===== src/rtl/priority_decoder.sv =====
// priority_decoder
// Receive-side companion to the priority encoder. Takes the encoder's one-hot
// leftmost/rightmost vectors, turns them into binary indices, a span count and
// a contiguous range mask. Every beat is checked for a malformed one-hot pair,
// and errored beats are counted in a saturating counter. Two register stages,
// one beat per cycle, no backpressure.
//
// Ports:
//   clk_i          rising-edge clock
//   srst_i         synchronous reset, active-low
//   data_left_i    one-hot of the most-significant set bit (or zero)
//   data_right_i   one-hot of the least-significant set bit (or zero)
//   data_val_i     input beat qualifier
//   idx_left_o     binary index of the left bit
//   idx_right_o    binary index of the right bit
//   count_o        idx_left - idx_right + 1 (0 for empty/errored beats)
//   range_mask_o   ones from idx_right through idx_left inclusive
//   empty_o        beat carried two all-zero vectors
//   err_o          beat was malformed
//   data_val_o     output qualifier
//   err_cnt_o      saturating count of errored valid beats
module priority_decoder #(
  parameter int WIDTH = 16,
  parameter int IDX_W = $clog2(WIDTH),
  parameter int CNT_W = 16
) (
  input  logic             clk_i,
  input  logic             srst_i,
  input  logic [WIDTH-1:0] data_left_i,
  input  logic [WIDTH-1:0] data_right_i,
  input  logic             data_val_i,
  output logic [IDX_W-1:0] idx_left_o,
  output logic [IDX_W-1:0] idx_right_o,
  output logic [IDX_W:0]   count_o,
  output logic [WIDTH-1:0] range_mask_o,
  output logic             empty_o,
  output logic             err_o,
  output logic             data_val_o,
  output logic [CNT_W-1:0] err_cnt_o
);

  localparam logic [WIDTH-1:0] ONE = WIDTH'(1);

  typedef enum logic [1:0] {
    BEAT_NORMAL,
    BEAT_EMPTY,
    BEAT_ERR
  } beat_e;

  // Stage 1: input capture. Data is registered every cycle; only the valid
  // is cleared by reset since data without a valid is ignored downstream.
  logic [WIDTH-1:0] s1_left;
  logic [WIDTH-1:0] s1_right;
  logic             s1_val;

  always_ff @(posedge clk_i) begin
    s1_left  <= data_left_i;
    s1_right <= data_right_i;
  end

  always_ff @(posedge clk_i) begin
    if (!srst_i) begin
      s1_val <= 1'b0;
    end else begin
      s1_val <= data_val_i;
    end
  end

  // One-hot to binary: each index bit is the OR of all input bits whose
  // position has that bit set. Multi-hot inputs produce garbage here, which
  // the classification below catches.
  logic [IDX_W-1:0] idx_l;
  logic [IDX_W-1:0] idx_r;

  always_comb begin
    idx_l = '0;
    idx_r = '0;
    for (int unsigned i = 0; i < WIDTH; i++) begin
      if (s1_left[i])  idx_l = idx_l | i[IDX_W-1:0];
      if (s1_right[i]) idx_r = idx_r | i[IDX_W-1:0];
    end
  end

  // x & (x-1) clears the lowest set bit; anything left means >1 bit set.
  logic multi_l;
  logic multi_r;
  logic zero_l;
  logic zero_r;

  assign multi_l = |(s1_left  & (s1_left  - ONE));
  assign multi_r = |(s1_right & (s1_right - ONE));
  assign zero_l  = (s1_left  == '0);
  assign zero_r  = (s1_right == '0);

  // Bits strictly below right, and bits up to and including left.
  // left | (left - 1) equals (left << 1) - 1 for a one-hot left, but never
  // needs the extra carry bit when left is the top bit.
  logic [WIDTH-1:0] below_r;
  logic [WIDTH-1:0] upto_l;
  logic [WIDTH-1:0] mask;
  logic [IDX_W:0]   span;

  assign below_r = s1_right - ONE;
  assign upto_l  = s1_left | (s1_left - ONE);
  assign mask    = upto_l & ~below_r;
  assign span    = ({1'b0, idx_l} - {1'b0, idx_r}) + (IDX_W+1)'(1);

  beat_e beat;

  always_comb begin
    beat = BEAT_NORMAL;
    if (multi_l || multi_r || (zero_l != zero_r) || (idx_l < idx_r)) begin
      beat = BEAT_ERR;
    end else if (zero_l) begin
      beat = BEAT_EMPTY;
    end
  end

  // Stage 2: outputs update only on a valid beat and hold otherwise.
  always_ff @(posedge clk_i) begin
    if (!srst_i) begin
      idx_left_o   <= '0;
      idx_right_o  <= '0;
      count_o      <= '0;
      range_mask_o <= '0;
      empty_o      <= 1'b0;
      err_o        <= 1'b0;
      data_val_o   <= 1'b0;
      err_cnt_o    <= '0;
    end else begin
      data_val_o <= s1_val;
      if (s1_val) begin
        unique case (beat)
          BEAT_NORMAL: begin
            idx_left_o   <= idx_l;
            idx_right_o  <= idx_r;
            count_o      <= span;
            range_mask_o <= mask;
            empty_o      <= 1'b0;
            err_o        <= 1'b0;
          end
          BEAT_EMPTY: begin
            idx_left_o   <= '0;
            idx_right_o  <= '0;
            count_o      <= '0;
            range_mask_o <= '0;
            empty_o      <= 1'b1;
            err_o        <= 1'b0;
          end
          default: begin
            idx_left_o   <= '0;
            idx_right_o  <= '0;
            count_o      <= '0;
            range_mask_o <= '0;
            empty_o      <= 1'b0;
            err_o        <= 1'b1;
            if (err_cnt_o != '1) err_cnt_o <= err_cnt_o + CNT_W'(1);
          end
        endcase
      end
    end
  end

endmodule


===== config.mk =====
export PLATFORM = ihp-sg13g2
export DESIGN_NAME = priority_decoder
export DESIGN_NICKNAME = d
export VERILOG_FILES = /design/src/rtl/priority_decoder.sv
export SDC_FILE = /design/constraint.sdc
export NUM_CORES = 1
export LEC_CHECK = 0
export BUFFER_PORTS_ARGS = -buffer_cell sg13g2_buf_2
export CAP_MARGIN = 25
export CORE_MARGIN = 17
export CORE_UTILIZATION = 51
export CTS_CLUSTER_DIAMETER = 80
export DETAILED_ROUTE_END_ITERATION = 8
export PLACE_DENSITY = 0.78
export SKIP_LAST_GASP = 1
export SYNTH_ARGS = -nofsm -noshare
export SYNTH_HDL_FRONTEND = slang
export SYNTH_SLANG_ARGS = --single-unit
export TNS_END_PERCENT = 30

===== constraint.sdc =====
create_clock -name clk_i -period 1.95 [get_ports clk_i]
set_clock_uncertainty 0.15 [all_clocks]
set_input_delay 0.39 -clock clk_i [delete_from_list [all_inputs] [get_ports clk_i]]
set_output_delay 0.39 -clock clk_i [all_outputs]
set_load 0.05 [all_outputs]

==> flow_summary_export.csv, run 1 <==
group,metric,value,unit
status,outcome,"finished, violations left",
status,violations,"fanout limit, setup timing",
timing,postLayoutSetupSlackWorst,-4.57,ps
drt,wl,16200,um
logic_synthesis,synth.ff_latch_count,81,
logic_synthesis,dominant_combinational_cell_family_by_area_after_synthesis,"simple AND/OR/NAND/NOR gates",
timing,drv_slew,0,
layout,multiInputGateArea,3220,sq um
logic_synthesis,ys.warnings.count,1,
drt,wl_metal4,706,um
drt,detail_route.wirelength.metal2,8890,um
timing,period_needed,1950,ps
logic_synthesis,synth_largest_area_cell,"dfrbpq_1",
logic_synthesis,post_synth_inst_count,462,
die,core-area,14300,sq um
layout,areaGrowthSynthToFinish,36.0,%
global_routing,initial_antenna_violation_count,0,
timing,grt_setup_unrepaired,"yes",
logic_synthesis,synth.top_cell.area_share,52.0,%
worst_setup_path,timing.setup.critical_path_class,"reg2reg",
worst_setup_path,worst_ep_arrival_time,2020,ps
die,initial_core_util,53.4,%
worst_setup_path,reg2reg_from,"s1_right[2]$_DFF_P_",
timing,slew_headroom,90.5,%
logic_synthesis,synthDistinctLibCells,32,
cts,tritoncts,"done",
timing,timing_worst_slew_pin_value,238,ps
cts,cts-htree-levels,4,
power,finalPower,3.61,mW
layout,num-fill-cells,650,
timing,finalSetupViolCount,1,
hold_path,min-delay-path-class,"in2reg",
cts,cts.root.buffer_cell,"buf_4",
worst_setup_path,category_of_the_worst_setup_path_capture_point,"flop",
cts,clkSlewWorstSetupHoldPaths,40,ps
layout,drive_gt1_share,18.7,%
global_routing,grt_pass1_wl,25000,um
job,drv.max_cap_violation_count,0,
power,p_leak,313,nW
die,taps,0,
logic_synthesis,netlist_top_cells_area,"dfrbpq_1 52%, o21ai_1 7.6%, nand2_1 4.3%",
timing,f_max,0.512,GHz
layout,final_core_util,72.6,%
worst_setup_path,timing.reg2reg.setup_slack,-5,ps
logic_synthesis,yosys.area_share.xor_xnor,2.28,%
worst_setup_path,timing.reg2reg.worst_path_depth,11,
logic_synthesis,synth-simple-area-share,24.7,%
global_routing,first_global_vias,4000,
die,die-area,24400,sq um
cts,clkSinkCount,81,
power,pwr_density_cell,348,nW/um^2
global_routing,globalRouteOverflowTotal,0,
drt,first_iter_violations,284,
layout,sequential_cell_area,3970,sq um
die,die-width,156,um
die,num_rows,31,
cts,clkLatencyLatePin,340,ps
place,io_buffers,82,
global_routing,groute.usage.overall,8.96,%
drt,remaining_drc_errors,0,
cts,cts_max_path_buffers,2,
worst_setup_path,critPathLaunch,"s1_right[2]$_DFF_P_",
global_routing,grt_max_degree,17,
power,vdd_ir_drop_max,0.00610,V
drt,metal3WireLength,6560,um
worst_setup_path,worstReg2RegEnd,"err_cnt_o[2]$_SDFFE_PN0P_",
timing,timing.final.crit_share,100,%
worst_setup_path,critical_path_peak_fanout,5,
drt,routed_via_density,5.47,
place,gp_congestion,0.529,
die,die_height,156,um
place,final_hpwl_dp,12000,um
logic_synthesis,synth_area_per_cell,16.5,sq um
logic_synthesis,synth_compound_area_share,12.0,%
drt,detail_route.first_pass.iterations,4,
drt,vias,4001,
worst_setup_path,crit_start_category,"flop",
drt,detail-route-antenna-nets,0,
logic_synthesis,synthMuxAreaShare,2.14,%
layout,antenna_cells_inserted,0,
worst_setup_path,worstSetupEndpoint,"err_cnt_o[2]$_SDFFE_PN0P_",
logic_synthesis,synth_top_flop_cell,"dfrbpq_1",
cts,cts-buffers-inserted,17,
timing,drv_fanout,1,
worst_setup_path,critical_path_required,2020,ps
logic_synthesis,post_synth_instance_area,7630,sq um
timing,final-hold-violation-count,0,
logic_synthesis,synth_sequential_area_ratio,52.0,%
drt,post_drt_wl_per_cell,22.1,um
layout,finish.net_count,754,
die,ios,83,
==> final cells by class <==
class	instances	share of cell area (%)
Clock inverter	15	0.787
Timing Repair Buffer	196	19.0
Multi-Input combinational cell	316	31.0
Tie cell	81	5.67
Clock buffer	17	3.78
Inverter	26	1.36
Sequential cell	81	38.3
==> sequential cells by signal, summed over array words and instances (netlist names) <==
| name | count |
|---|---|
| err_cnt_o | 16 |
| range_mask_o | 16 |
| s1_left | 16 |
| s1_right | 16 |
| count_o | 5 |
| idx_left_o | 4 |
| idx_right_o | 4 |
| data_val_o | 1 |
| empty_o | 1 |
| err_o | 1 |
| s1_val | 1 |
==> synthesized netlist by cell type, types with 2 or more instances <==
master,count
dfrbpq_1,81
o21ai_1,64
nand2_1,45
nor2_1,42
buf_1,30
inv_1,26
and2_1,23
nand3_1,13
nor3_1,13
a21oi_1,10
nand4_1,10
a22oi_1,9
mux2_1,9
nor4_1,8
xnor2_1,8
nand2b_1,7
nor4_2,7
a21o_1,6
or3_1,6
a221oi_1,5
buf_8,5
nand3b_1,5
or2_1,5
and3_1,4
and4_1,4
xor2_1,4
nand2_2,3
nor2b_1,3
or4_1,3
buf_2,2
==> power breakdown <==
part / switching [mW] / total, mW / internal, mW
combinational: 0.115 / 0.218 / 0.104
sequential: 0.0249 / 2.29 / 2.26
clock: 0.461 / 1.10 / 0.642
==> per-stage QoR <==
stage | hold slack [ps] | cells | setup TNS, ps | worst slack [ps] | area [sq um]
3_5_place_dp | 127 | 648 | -62.5 | -17.2 | 9110
5_1_grt | 27.9 | 732 | -5120 | -159 | 10400
2_1_floorplan | 162 | 542 | 0 | 1.38 | 8210
3_3_place_gp | 123 | 648 | 0 | 12.0 | 9110
4_1_cts | 44.8 | 717 | -1.76 | -1.76 | 10200
6_report | 56.1 | 732 | -4.57 | -4.57 | 10400
==> per-layer routing <==
layer / track usage, % / vias up / part of all wire, %
Metal4: 0.205 / 4 / 4.4
Metal1: - / 2083 / -
Metal2: 23.5 / 1777 / 55
Metal5: 0 / - / 0.14
Metal3: 13.3 / 137 / 41
==> worst min-delay path by stage <==
stage	start	to	slack, ps	cells after the start
floorplan	s1_left[15]$_DFF_P_	range_mask_o[15]$_SDFFE_PN0P_	160	2
global placement	count_o[3]$_SDFFE_PN0P_	count_o[3]$_SDFFE_PN0P_	120	2
detailed placement	range_mask_o[5]$_SDFFE_PN0P_	range_mask_o[5]$_SDFFE_PN0P_	130	2
CTS	data_val_i	s1_val$_SDFF_PN0_	40	2
global route	data_val_i	s1_val$_SDFF_PN0_	30	2
finish	data_val_i	s1_val$_SDFF_PN0_	60	2
==> cell usage in the layout, fill, tap and decap left out <==
master / synthesis / final
or2_1: 5 / 5
and2_1: 23 / 23
nor4_1: 8 / 2
nand2_1: 45 / 44
o21ai_1: 64 / 64
xor2_1: 4 / 4
nand2_2: 3 / 4
or3_1: 6 / 6
buf_8: 5 / 20
inv_1: 26 / 41
nand3_1: 13 / 13
and4_1: 4 / 4
dlygate4sd3_1: 0 / 32
a221oi_1: 5 / 5
dfrbpq_1: 81 / 78
dfrbpq_2: 0 / 3
nand2b_1: 7 / 7
nand3b_1: 5 / 5
xnor2_1: 8 / 8
nor2b_2: 0 / 2
tiehi: 1 / 81
nor4_2: 7 / 13
and3_1: 4 / 4
nor2_1: 42 / 42
nand4_1: 10 / 10
a21o_1: 6 / 5
mux2_1: 9 / 9
or4_1: 3 / 3
a22oi_1: 9 / 9
buf_1: 30 / 67
nor2b_1: 3 / 1
a21o_2: 0 / 1
buf_2: 2 / 88
buf_4: 1 / 6
nor3_1: 13 / 13
a21oi_1: 10 / 10
==> cell families (layout without fill, tap and decap cells) <==
kind of cell,Yosys count,after routing
AOI/OAI and AO/OA,94,94
xor gates and xnor gates,12,12
muxes,9,9
other,1,81
and+or+nand+nor,201,201
DFF,81,81
buffers and inverters,64,254
==> worst max-delay path, stage by stage, from the launching register on <==
cell	delay (ps)
dfrbpq_1	220
nor4_2	160
buf_2	140
nand2_2	80
or4_1	190
a221oi_1	160
and4_1	200
buf_1	100
a21o_2	150
buf_1	90
nor2_1	50
mux2_1	140
==> timing repair <==
action / CTS / global route
endpoints found under the setup margin: 23 / 47
hold buffers: 32 / 0
pin swaps: 6 / 21
endpoints found under the hold margin: 32 / 0
setup buffers: 5 / 15
gates resized for setup: 2 / 14
No activity file was read; power rests on OpenSTA's default activity.
==> run 2, diff against run 1 <==
--- a/config.mk
+++ b/config.mk
@@ -5,13 +5,14 @@
 export SDC_FILE = /design/constraint.sdc
 export NUM_CORES = 1
 export LEC_CHECK = 0
+export ABC_AREA = 1
 export BUFFER_PORTS_ARGS = -buffer_cell sg13g2_buf_2
 export CAP_MARGIN = 25
 export CORE_MARGIN = 17
 export CORE_UTILIZATION = 51
 export CTS_CLUSTER_DIAMETER = 80
 export DETAILED_ROUTE_END_ITERATION = 8
-export PLACE_DENSITY = 0.78
+export PLACE_DENSITY = 0.79
 export SKIP_LAST_GASP = 1
 export SYNTH_ARGS = -nofsm -noshare
 export SYNTH_HDL_FRONTEND = slang
==> run 2 against run 1 <==
Against the previous run:
- the run still ends with fanout limit, setup timing unresolved
- global-route usage is essentially flat
- non-clock buffer count shrank 11
- synthesized cell count grew 9.3%
- clock power is essentially flat
- fmax shrank 0.76%
- sequential share of layout area shrank 0.38 points
- hold slack gained 2.2 ps
- final cell count grew 8.3%
- first-iteration DRC count shrank 29%
- synthesized area shrank 1.9%
- largest power group unchanged
- highest routed layer unchanged
==> flow_summary_export.csv, run 2 <==
group,metric,value,unit
die,die-area,24100,sq um
cts,cts-buffers-inserted,17,
logic_synthesis,synth_largest_area_cell,"dfrbpq_1",
power,finalPower,3.66,mW
hold_path,min-delay-path-class,"in2reg",
global_routing,groute.usage.overall,8.94,%
worst_setup_path,timing.reg2reg.worst_path_depth,14,
die,num_rows,31,
drt,detail_route.first_pass.iterations,4,
logic_synthesis,post_synth_inst_count,505,
die,die_height,155,um
status,outcome,"finished, violations left",
global_routing,grt_pass1_wl,24500,um
layout,final_cell_mix,"92 x buf_2, 85 x inv_1, 81 x tiehi",
worst_setup_path,worstSetupEndpoint,"range_mask_o[9]$_SDFFE_PN0P_",
worst_setup_path,critPathLaunch,"s1_right[3]$_DFF_P_",
worst_setup_path,crit_start_category,"flop",
die,ios,83,
timing,postLayoutSetupSlackWorst,-19.5,ps
timing,setup_total_negative_slack,-19.5,ps
timing,period_needed,1970,ps
timing,slew_headroom,90.2,%
global_routing,first_global_vias,3988,
power,pwr_density_cell,348,nW/um^2
drt,routed_via_density,5.02,
logic_synthesis,ys.warnings.count,1,
logic_synthesis,post_synth_instance_area,7480,sq um
layout,final_cells,793,
cts,tritoncts,"done",
cts,cts-htree-levels,4,
logic_synthesis,yosys.cell_count.top_type,"nand2_1",
layout,drive_gt1_share,24.7,%
power,vdd_ir_drop_max,0.00703,V
timing,final-hold-violation-count,0,
logic_synthesis,netlist_top_cells_area,"dfrbpq_1 53%, nand2_1 8.0%, nor2_1 7.9%",
timing,grt_setup_unrepaired,"yes",
power,p_leak,296,nW
drt,remaining_drc_errors,0,
global_routing,globalRouteOverflowTotal,0,
drt,first_iter_violations,201,
worst_setup_path,category_of_the_worst_setup_path_capture_point,"flop",
logic_synthesis,synth.top_cell.area_share,53.0,%
layout,finish.net_count,815,
place,placement_stage_worst_setup_slack,-72.3,ps
timing,timing.final.crit_share,101,%
layout,sequential_cell_area,3980,sq um
logic_synthesis,synth.ff_latch_count,81,
cts,cts.root.buffer_cell,"buf_4",
cts,clkSlewWorstSetupHoldPaths,30,ps
layout,mostFrequentLayoutCell,"buf_2",
worst_setup_path,worst_ep_arrival_time,2020,ps
place,io_buffers,82,
logic_synthesis,synth_sequential_area_ratio,53.0,%
cts,clkLatencyLatePin,330,ps
cts,cts_max_path_buffers,2,
layout,antenna_cells_inserted,0,
drt,vias,3978,
worst_setup_path,reg2reg_from,"s1_right[3]$_DFF_P_",
place,gp_congestion,0.511,
die,core-area,14100,sq um
die,initial_core_util,53.0,%
die,taps,0,
cts,clkSinkCount,81,
layout,num-fill-cells,633,
timing,drv_fanout,1,
logic_synthesis,synthDistinctLibCells,29,
place,final_hpwl_dp,11600,um
drt,wl,15800,um
drt,post_drt_wl_per_cell,20.0,um
worst_setup_path,timing.reg2reg.setup_slack,-20,ps
drt,detail-route-antenna-nets,0,
timing,timing_worst_slew_pin_value,246,ps
layout,areaGrowthSynthToFinish,40.2,%
logic_synthesis,synth_top_cells_by_count,"82 x nand2_1, 81 x dfrbpq_1, 81 x nor2_1",
worst_setup_path,timing.setup.critical_path_class,"reg2reg",
job,drv.max_cap_violation_count,0,
logic_synthesis,synth_top_flop_cell,"dfrbpq_1",
worst_setup_path,worstReg2RegEnd,"range_mask_o[9]$_SDFFE_PN0P_",
logic_synthesis,synth_area_per_cell,14.8,sq um
place,placed_cells,703,
worst_setup_path,critical_path_required,2000,ps
timing,finalSetupViolCount,1,
timing,drv_slew,0,
timing,f_max,0.508,GHz
global_routing,initial_antenna_violation_count,0,
worst_setup_path,critical_path_peak_fanout,8,
layout,multiInputGateArea,3160,sq um
die,die-width,155,um
global_routing,grt_max_degree,17,
status,violations,"fanout limit, setup timing",
==> run 2: cell types whose count changed after synthesis, sizes merged, moves of 8 or more <==
cell,delta
a21oi,+13
nor2,+47
a22oi,-8
o21ai,-34
and2,-20
nor4,-13
buf,-29
mux2,-9
inv,+48
nand3,+21
nand2,+51
==> run 2: routing by layer <==
layer	wire [um]	vias up	GRT usage, %
Metal4	696	2	0
Metal1	-	2123	-
Metal2	8870	1734	24.0
Metal3	6230	119	13.0
Metal5	32	-	0
==> run 2: report_power, final <==
| part | internal [mW] | switching (mW) |
|---|---|---|
| clock network | 0.641 | 0.452 |
| registers | 2.28 | 0.0272 |
| logic | 0.112 | 0.145 |
==> run 2: worst max-delay path, cell delays in order (launching register included) <==
cell and delay (ps):
dfrbpq_1 200, inv_1 70, nand3_1 100, buf_4 110, nor3_2 140, nand3_1 180
a21oi_1 110, nand4_1 170, nor2_2 140, nand2_2 90, buf_2 100, inv_2 50
buf_8 80, nand3_1 90, o21ai_1 70
==> run 2: cell type report <==
cell class	count	share of cell area (%)
inverters	74	3.91
repair buffers	185	18.0
tie cells	81	5.60
clock buffers	17	3.74
multi-input cells	340	30.1
flip-flops and latches	81	37.9
clock inverters	15	0.778
==> run 2: repair_timing <==
| item | CTS | global route |
|---|---|---|
| pin swaps | 8 | 21 |
| setup buffers | 13 | 16 |
| endpoints found under the setup margin | 37 | 42 |
| endpoints found under the hold margin | 32 | 0 |
| gates resized for setup | 6 | 44 |
| gates cloned | 0 | 0 |
| hold buffers | 32 | 0 |
==> run 2: stage by stage <==
| step | hold slack [ps] | cell area (sq um) | utilization [%] |
|---|---|---|---|
| after global routing | 35.8 | 10500 | 74.3 |
| after detailed placement | 135 | 9100 | 64.5 |
| after floorplan | 147 | 8070 | - |
| after CTS | 38.9 | 10200 | 72.4 |
| after global placement | 135 | 9100 | 64.5 |
| final | 58.3 | 10500 | 74.3 |
==> run 2: logic make-up after synthesis <==
group,Yosys count,share of synthesized area (%)
xor+xnor,19,3.68
compound gates,56,6.93
simple gates,265,29.6
buf+inv,83,6.64
flops,81,53.0
other cells,1,0.0970
==> run 2: how the worst min path moves through the flow <==
stage                                       start                             to  cells past startpoint
CTS                                    data_val_i              s1_val$_SDFF_PN0_                      3
global placement               err_o$_SDFFE_PN0P_             err_o$_SDFFE_PN0P_                      2
global route                           data_val_i              s1_val$_SDFF_PN0_                      3
finish                                 data_val_i              s1_val$_SDFF_PN0_                      3
detailed placement  range_mask_o[10]$_SDFFE_PN0P_  range_mask_o[10]$_SDFFE_PN0P_                      2
floorplan                     s1_right[0]$_DFF_P_   range_mask_o[0]$_SDFFE_PN0P_                      2
